`src/rtl/phy_rx_align.sv`:
```
// phy_rx_align: per-lane serial receiver with comma-based byte alignment.
// Each lane deserialises its bit stream MSB-first, hunts for COMMA on every
// bit, confirms alignment with SYNC_COMMAS byte-spaced commas, then packs
// non-comma bytes into WORD_W-bit words. Lanes are fully independent.
module phy_rx_align #(
  parameter int         LANES          = 2,
  parameter int         WORD_W         = 32,
  parameter logic [7:0] COMMA          = 8'hBC,
  parameter int         SYNC_COMMAS    = 4,
  parameter int         MAX_DATA_BYTES = 16
) (
  input  logic                      clk_32f,
  input  logic                      reset,
  input  logic [LANES-1:0]          data_in,
  output logic [LANES*WORD_W-1:0]   data_out,
  output logic [LANES-1:0]          valid_out,
  output logic [LANES-1:0]          active
);

  localparam int         NBYTES  = WORD_W / 8;
  localparam logic [3:0] SYNC_C  = SYNC_COMMAS[3:0];
  localparam logic [7:0] MAX_C   = MAX_DATA_BYTES[7:0];
  localparam logic [3:0] LAST_BI = 4'(NBYTES - 1);

  typedef enum logic [1:0] {
    LOSS   = 2'd0,
    ALIGN  = 2'd1,
    SYNCED = 2'd2
  } state_e;

  genvar gi;
  generate
    for (gi = 0; gi < LANES; gi++) begin : g_lane
      state_e            st_q, st_d;
      logic [7:0]        sr_q, sr_d;
      logic [2:0]        bc_q, bc_d;
      logic [3:0]        cc_q, cc_d;
      logic [7:0]        dc_q, dc_d;
      logic [3:0]        bi_q, bi_d;
      logic [WORD_W-1:0] acc_q, acc_d;
      logic [WORD_W-1:0] dout_q, dout_d;
      logic              vld_q, vld_d;
      logic [7:0]        nxt;
      logic              is_comma;
      logic              boundary;

      // Candidate byte including the bit arriving on this edge.
      assign nxt      = {sr_q[6:0], data_in[gi]};
      assign is_comma = (nxt == COMMA);
      assign boundary = (bc_q == 3'd7);

      // State register: all lane state, cleared asynchronously by reset.
      always_ff @(posedge clk_32f or posedge reset) begin
        if (reset) begin
          st_q   <= LOSS;
          sr_q   <= '0;
          bc_q   <= '0;
          cc_q   <= '0;
          dc_q   <= '0;
          bi_q   <= '0;
          acc_q  <= '0;
          dout_q <= '0;
          vld_q  <= 1'b0;
        end else begin
          st_q   <= st_d;
          sr_q   <= sr_d;
          bc_q   <= bc_d;
          cc_q   <= cc_d;
          dc_q   <= dc_d;
          bi_q   <= bi_d;
          acc_q  <= acc_d;
          dout_q <= dout_d;
          vld_q  <= vld_d;
        end
      end

      // Next-state logic: hunt, confirm alignment, drop on bad byte or long data run.
      always_comb begin
        st_d = st_q;
        case (st_q)
          LOSS: begin
            if (is_comma) st_d = (SYNC_COMMAS == 1) ? SYNCED : ALIGN;
          end
          ALIGN: begin
            if (boundary) begin
              if (!is_comma)                       st_d = LOSS;
              else if ((cc_q + 4'd1) == SYNC_C)    st_d = SYNCED;
            end
          end
          SYNCED: begin
            if (boundary && !is_comma && (dc_q == MAX_C)) st_d = LOSS;
          end
          default: st_d = LOSS;
        endcase
      end

      // Datapath/output logic: counters, byte packing and word strobe.
      always_comb begin
        sr_d   = nxt;
        bc_d   = bc_q + 3'd1;
        cc_d   = cc_q;
        dc_d   = dc_q;
        bi_d   = bi_q;
        acc_d  = acc_q;
        dout_d = dout_q;
        vld_d  = 1'b0;
        case (st_q)
          LOSS: begin
            // Bit counter restarts so the comma just seen marks byte phase 0.
            bc_d = 3'd0;
            if (is_comma) begin
              cc_d = 4'd1;
              dc_d = '0;
              bi_d = '0;
            end
          end
          ALIGN: begin
            if (boundary) begin
              if (is_comma) begin
                cc_d = cc_q + 4'd1;
                if ((cc_q + 4'd1) == SYNC_C) begin
                  dc_d = '0;
                  bi_d = '0;
                end
              end else begin
                cc_d = '0;
              end
            end
          end
          SYNCED: begin
            if (boundary) begin
              if (is_comma) begin
                dc_d = '0;
              end else if (dc_q == MAX_C) begin
                // Run too long: abandon the partial word without a strobe.
                dc_d = '0;
                bi_d = '0;
                cc_d = '0;
              end else begin
                dc_d = dc_q + 8'd1;
                for (int j = 0; j < NBYTES; j++) begin
                  if (bi_q == 4'(j)) acc_d[(NBYTES-1-j)*8 +: 8] = nxt;
                end
                if (bi_q == LAST_BI) begin
                  dout_d = acc_d;
                  vld_d  = 1'b1;
                  bi_d   = '0;
                end else begin
                  bi_d = bi_q + 4'd1;
                end
              end
            end
          end
          default: begin
            cc_d = '0;
          end
        endcase
      end

      assign data_out[gi*WORD_W +: WORD_W] = dout_q;
      assign valid_out[gi]                 = vld_q;
      assign active[gi]                    = (st_q == SYNCED);
    end
  endgenerate

endmodule

```
`config.mk`:
```
export PLATFORM = asap7
export DESIGN_NAME = phy_rx_align
export DESIGN_NICKNAME = d
export VERILOG_FILES = /design/src/rtl/phy_rx_align.sv
export SDC_FILE = /design/constraint.sdc
export NUM_CORES = 1
export LEC_CHECK = 0
export BUFFER_PORTS_ARGS = -buffer_cell BUFx2_ASAP7_75t_R
export CORE_MARGIN = 1.2
export CORE_UTILIZATION = 30
export CORNER = TC
export CTS_CLUSTER_SIZE = 20
export DETAILED_ROUTE_END_ITERATION = 6
export PLACE_DENSITY = 0.53
export SYNTH_ARGS = -nofsm -noshare
export SYNTH_HDL_FRONTEND = slang
export SYNTH_SLANG_ARGS = --single-unit
```
`constraint.sdc`:
```
# times in ps, capacitances in fF
create_clock -name clk_32f -period 500 [get_ports clk_32f]
set_clock_uncertainty 20 [all_clocks]
set_input_delay 50 -clock clk_32f [delete_from_list [all_inputs] [get_ports clk_32f]]
set_output_delay 50 -clock clk_32f [all_outputs]
set_load 2 [all_outputs]
```
==> flow_summary_export.csv, run 1 <==
group,metric,value,unit
run_status,status,"completed",
sta,hold_viol,0,
critical_path,critPathArrivalTime,458,ps
cells_and_area,post-route-cell-area,152,um2
critical_path,endpoint,"g_lane[0].bi_q[3]",
logic_synthesis,yosys_warnings,1,
critical_path,critPathKind,"flip-flop to flip-flop",
sta,min_period,401,ps
logic_synthesis,ys_ff_latch,170,
power_and_ir_drop,leakage,113,nW
logic_synthesis,syn-instance-count,921,
critical_path,worstSetupStartpoint,"g_lane[0].sr_q[0]",
critical_path,cp.depth,5,
critical_path,cp_cell_sequence,"INVx1 -> OR4x1 -> OA21x2 -> AND2x2 -> AO22x1",
detailed_routing,wire_per_inst,2.20,um
sta,fmax,2.50,GHz
flow_run,maxCapViolations,0,
cells_and_area,drive_gt1_share,18.8,%
critical_path,cpMaxStageDelayCell,"DFFASRHQNx1",
power_and_ir_drop,powerDensity,5250,nW/um2
clock_tree,cts_max_level,4,
sta,rsz0062_at_grt,"no",
logic_synthesis,syn_avg_cell_area,0.145,um2
sta,finalSetupTns,0,ps
global_route,grt_pass1_vias,8543,
place,dpl_cell_area,146,um2
place,finalWeightedCongestion,0.540,
sta,fin_crit_sh,80.1,%
sta,layout_setup_ws,99.3,ps
floorplan,start_util,30.5,%
floorplan,die_w,23.5,um
sta,maxSlewHeadroom,31.3,%
sta,setup_viol,0,
place,dp_hpwl,1.92,mm
clock_tree,clkSlewWorstSetupHoldPaths,17,ps
global_route,gr-usage-all-layers,6.30,%
sta,worstMarginPinSlew,220,ps
hold_path,holdCritPathClass,"input port to flip-flop",
global_route,overflow,0,
critical_path,reg2reg_setup_slack,99,ps
floorplan,die_y,23.5,um
critical_path,required,557,ps
logic_synthesis,synth_area_leader_cell,"DFFASRHQNx1",
detailed_routing,wirelength,2.86,mm
detailed_routing,dr.first_iter.drc_count,258,
critical_path,cpPeakStageDelay,92,ps
cells_and_area,final_nets,1134,
floorplan,die_area,551,um2
cells_and_area,area_growth,14.1,%
clock_tree,cts-root-buf,"BUFx4",
critical_path,crit_fanout,52,
critical_path,r2r_start,"g_lane[0].sr_q[0]",
logic_synthesis,ys_seq_area_share,48.4,%
detailed_routing,route.detailed.drc,0,
power_and_ir_drop,peakVddDrop,1.63,mV
clock_tree,clk_latency,89,ps
critical_path,cp-end-kind,"flip-flop",
floorplan,pin_count,72,
cells_and_area,diodes,0,
hold_path,hold_depth,4,
clock_tree,cts_resized,0,
clock_tree,cts_sinks,170,
floorplan,core_area,437,um2
critical_path,rr_endpoint,"g_lane[0].bi_q[3]",
place,pre_cts_ws,121,ps
clock_tree,numCtsBuffers,17,
logic_synthesis,ys_types,35,
floorplan,num_rows,77,
place,port-buffer-count,71,
sta,hold-worst-slack,6.55,ps
critical_path,cp-start-kind,"flip-flop",
detailed_routing,viasPerCell,7.29,
critical_path,reg2reg_depth,5,
clock_tree,clk_path_buf_depth,2,
critical_path,crit_family,"simple AND/OR/NAND/NOR gates",
detailed_routing,antenna_left,0,
detailed_routing,drt-pass1-iter-count,4,
clock_tree,cts_tree,"done",
critical_path,path_buf_inv,1,
logic_synthesis,yosysTopAreaCellShare,48.4,%
sta,slew_violations,0,
global_route,grt_pass1_wl,4.59,mm
detailed_routing,num_vias,9450,
logic_synthesis,synth_area,133,um2
logic_synthesis,synth.area.top_cells,"DFFASRHQNx1, AND4x1, AOI21x1, AO21x1, INVx1",
global_route,grt_max_degree,63,
## final cells by class
cell class	instances	area [um2]
clock buffers	27	4.80
clock inverters	4	0.335
well taps	154	4.49
tie cells	170	7.44
inverters	126	5.57
flip-flops and latches	170	64.4
multi-input cells	546	57.3
fillers	2110	285
repair buffers	99	7.71
## state kept, by name, indices dropped and copies added (netlist names)
signal	flops
g_lane.dout_q	64
g_lane.acc_q	48
g_lane.dc_q	16
g_lane.sr_q	14
g_lane.bi_q	8
g_lane.cc_q	8
g_lane.bc_q	6
g_lane.st_q	4
g_lane.vld_q	2
## power breakdown
group          switching [W]  internal (W)  leakage, nW
registers          0.0000206      0.000336         31.1
logic              0.0000616     0.0000377         74.2
clock network       0.000147      0.000196         7.32
total               0.000229      0.000570          113
## cells in the final DEF, fill, tap and decap left out, types with 2 or more instances in the layout
cell / synthesis / layout
AND2x2: 37 / 37
AND3x1: 29 / 29
AND4x1: 128 / 128
AND5x1: 4 / 4
AO21x1: 64 / 64
AO22x1: 15 / 15
AO31x2: 4 / 4
AO32x1: 15 / 15
AOI21x1: 109 / 109
AOI22x1: 3 / 3
BUFx10: 0 / 19
BUFx2: 67 / 85
BUFx3: 9 / 14
BUFx6f: 1 / 4
BUFx8: 0 / 3
DFFASRHQNx1: 170 / 170
INVx1: 125 / 124
INVx3: 0 / 2
INVx4: 0 / 2
NAND2x1: 17 / 17
NAND3x1: 3 / 3
NOR2x1: 20 / 20
NOR3x1: 5 / 5
OA211x2: 2 / 2
OA21x2: 21 / 21
OA31x2: 3 / 3
OAI21x1: 6 / 6
OR2x2: 11 / 11
OR3x1: 24 / 24
OR4x1: 15 / 15
OR5x1: 5 / 5
TIEHIx1: 1 / 170
XOR2x2: 2 / 2
## metrics by stage
step / power, W / utilization (%) / cells
after floorplan: 0.000444 / - / 1090
after global placement: 0.000462 / 33.5 / 1255
after detailed placement: 0.000463 / 33.5 / 1255
after CTS: 0.000807 / 34.8 / 1295
after global routing: 0.000827 / 34.8 / 1296
final: 0.000799 / 34.8 / 1296
## synth_stat cells
cell           n
AO31x2         4
OR4x1         15
BUFx2         67
XOR2x2         2
NAND3x1        3
AOI22x1        3
BUFx3          9
AND3x1        29
XNOR2x2        1
AO22x1        15
AND4x1       128
OAI21x1        6
INVx1        125
OA21x2        21
BUFx4f         1
NAND2x1       17
AND2x2        37
DFFASRHQNx1  170
NOR3x1         5
AND5x2         1
OR3x1         24
AO211x2        1
AO21x1        64
OR2x2         11
AND5x1         4
OA31x2         3
TIEHIx1        1
AOI211x1       1
INVx2          1
AO32x1        15
BUFx6f         1
OR5x1          5
OA211x2        2
NOR2x1        20
AOI21x1      109
## cells by family after synthesis
kind of cell	Yosys count	synth area share [%]
other	1	0.0328
AND/OR/NAND/NOR	299	22.0
XOR/XNOR	3	0.361
AO/OA/AOI/OAI	244	20.7
flip-flops	170	48.4
buffers and inverters	204	8.60
## worst min-delay path, cell delays in order
cell	delay (ps)
BUFx2	15
BUFx2	17
BUFx2	24
BUFx2	23
## how the worst min path moves through the flow
| stage | from | endpoint | slack (ps) |
|---|---|---|---|
| after detailed placement | g_lane[1].acc_q[24] | g_lane[1].acc_q[24] | 38 |
| after CTS | reset | g_lane[0].vld_q | 1 |
| after global placement | g_lane[1].acc_q[21] | g_lane[1].acc_q[21] | 37 |
| after global routing | data_in[0] | g_lane[0].sr_q[0] | 2 |
| after floorplan | data_in[0] | g_lane[0].sr_q[0] | 20 |
| final | data_in[0] | g_lane[0].sr_q[0] | 7 |
## timing repair
action | 4_1_cts | 5_1_grt
setup buffers | 0 | 0
setup endpoints to repair | 0 | 0
hold buffers | 9 | 1
hold endpoints to repair | 55 | 6
## routing by layer
metal / GRT usage, % / wire (um) / up-vias
M5: 1.62 / 67 / 0
M2: 16.0 / 1250 / 5466
M4: 1.77 / 206 / 51
M7: 0 / 0 / -
M3: 11.6 / 1330 / 437
M1: - / - / 3496
M6: 0 / 0 / 0
Note: power is estimated with default switching activity, not from simulation.
==> run 2: changes to the inputs <==
==> constraint.sdc (replaced) <==
# times in ps, capacitances in fF
create_clock -name clk_32f -period 338 [get_ports clk_32f]
set_clock_uncertainty 20 [all_clocks]
set_input_delay 33.8 -clock clk_32f [delete_from_list [all_inputs] [get_ports clk_32f]]
set_output_delay 33.8 -clock clk_32f [all_outputs]
set_load 2 [all_outputs]
==> run 2 against run 1 <==
Non-clock buffer count grew 52. Critical path depth increased by 1. Clock-buffer cell count is 1 higher. Sequential cell count unchanged. Critical path type unchanged.
==> flow_summary_export.csv, run 2 (synthesized netlist as in run 1, its figures left out) <==
group,metric,value,unit
critical_path,crit_fanout,25,
floorplan,num_rows,77,
floorplan,die_w,23.5,um
sta,hold_viol,0,
detailed_routing,viasPerCell,7.21,
detailed_routing,antenna_left,0,
cells_and_area,fillerInstances,2129,
critical_path,required,385,ps
sta,setup_viol,0,
detailed_routing,route.detailed.drc,0,
sta,slew_violations,0,
global_route,gr-usage-all-layers,6.42,%
floorplan,die_area,551,um2
cells_and_area,diodes,0,
clock_tree,cts_tree,"done",
clock_tree,clk_latency,89,ps
critical_path,r2r_start,"g_lane[0].dc_q[6]",
cells_and_area,drive_gt1_share,22.4,%
clock_tree,numCtsBuffers,17,
cells_and_area,final_nets,1186,
floorplan,core_area,437,um2
cells_and_area,regMostFlops,"g_lane.dout_q",
detailed_routing,num_vias,9715,
place,port-buffer-count,71,
sta,fmax,3.03,GHz
critical_path,critPathKind,"flip-flop to flip-flop",
detailed_routing,drt-pass1-iter-count,4,
global_route,grt_pass1_wl,4.66,mm
detailed_routing,dr.first_iter.drc_count,171,
global_route,grt_max_degree,86,
critical_path,critPathArrivalTime,378,ps
critical_path,reg2reg_setup_slack,7,ps
clock_tree,cts_sinks,170,
place,dp_hpwl,2.00,mm
cells_and_area,most-common-layout-cells,"DFFASRHQNx1, TIEHIx1, AND4x1",
sta,min_period,331,ps
power_and_ir_drop,powerDensity,7720,nW/um2
sta,worstMarginPinSlew,153,ps
clock_tree,clk_path_buf_depth,2,
floorplan,die_y,23.5,um
hold_path,holdCritPathClass,"input port to async pin",
sta,maxSlewHeadroom,52.1,%
sta,rsz0062_at_grt,"no",
detailed_routing,wirelength,2.91,mm
detailed_routing,wire_per_inst,2.16,um
global_route,overflow,0,
power_and_ir_drop,leakage,123,nW
sta,finalSetupTns,0,ps
cells_and_area,fin_util,36.0,%
run_status,status,"completed",
cells_and_area,area_growth,18.1,%
clock_tree,cts_max_level,4,
cells_and_area,reg_top3,"g_lane.dout_q x64, g_lane.acc_q x48, g_lane.dc_q x16",
global_route,grt_pass1_vias,8808,
flow_run,maxCapViolations,0,
critical_path,worstSetupStartpoint,"g_lane[0].dc_q[6]",
place,finalWeightedCongestion,0.543,
critical_path,cp-end-kind,"flip-flop",
clock_tree,clkSlewWorstSetupHoldPaths,16,ps
floorplan,start_util,30.5,%
sta,fin_crit_sh,97.8,%
power_and_ir_drop,peakVddDrop,2.77,mV
clock_tree,cts-root-buf,"BUFx4",
cells_and_area,largest_reg_flops,64,
floorplan,pin_count,72,
critical_path,cp-start-kind,"flip-flop",
## run 2: repair_timing
item	in CTS	in global routing
endpoints found under the setup margin	0	10
setup buffers	0	1
hold endpoints to repair	180	0
hold buffers	13	0
gates resized for setup	0	1
## run 2: path summary, 6_finish.rpt
kind / to / cells past startpoint
worst max register to register: g_lane[0].dout_q[16] / 6
min in group clk_32f: g_lane[0].sr_q[0] / 5
worst min-delay path: g_lane[1].cc_q[0] / 6
worst min register to register: g_lane[1].sr_q[1] / 1
worst max-delay path: g_lane[0].dout_q[16] / 6
max in group asynchronous: g_lane[0].dout_q[8] / 6
## run 2: cell type report
cell class	count	area, um2	share of cell area, %
well taps	154	4.49	2.85
tie cells	170	7.44	4.73
multi-input cells	546	57.3	36.4
repair buffers	151	12.6	8.02
inverters	126	5.57	3.54
clock inverters	3	0.248	0.158
clock buffers	28	5.21	3.31
flip-flops and latches	170	64.4	41.0
## run 2: power breakdown
group          switching (W)  internal [W]
Combinational       0.000101     0.0000645
Sequential         0.0000227      0.000497
Clock               0.000216      0.000314
Total               0.000339      0.000876
## run 2: stage by stage
stage | area (um2) | total power [W] | setup WS, ps | hold slack [ps] | std cells
2_1_floorplan | 141 | 0.000656 | 0.433 | 3.42 | 1090
3_3_place_gp | 151 | 0.000693 | 13.9 | 23.4 | 1303
3_5_place_dp | 151 | 0.000694 | 12.2 | 24.2 | 1303
4_1_cts | 157 | 0.00123 | 6.95 | 5.18 | 1347
5_1_grt | 157 | 0.00126 | 1.90 | 4.48 | 1348
6_report | 157 | 0.00122 | 7.47 | 4.96 | 1348
## run 2: per-layer routing
| layer | global-route usage, % | up-vias | wire, um |
|---|---|---|---|
| M4 | 1.65 | 54 | 222 |
| M2 | 16.4 | 5588 | 1270 |
| M1 | - | 3600 | - |
| M3 | 11.6 | 473 | 1340 |
| M6 | 0 | 0 | 0 |
| M7 | 0 | - | 0 |
| M5 | 2.00 | 0 | 79 |
## run 2: critical path, stage by stage, from the launching register on
cell         delay, ps
DFFASRHQNx1         69
AND4x1              36
AND4x1              45
OR3x1               29
OR3x1               26
BUFx6f              29
OA21x2              36
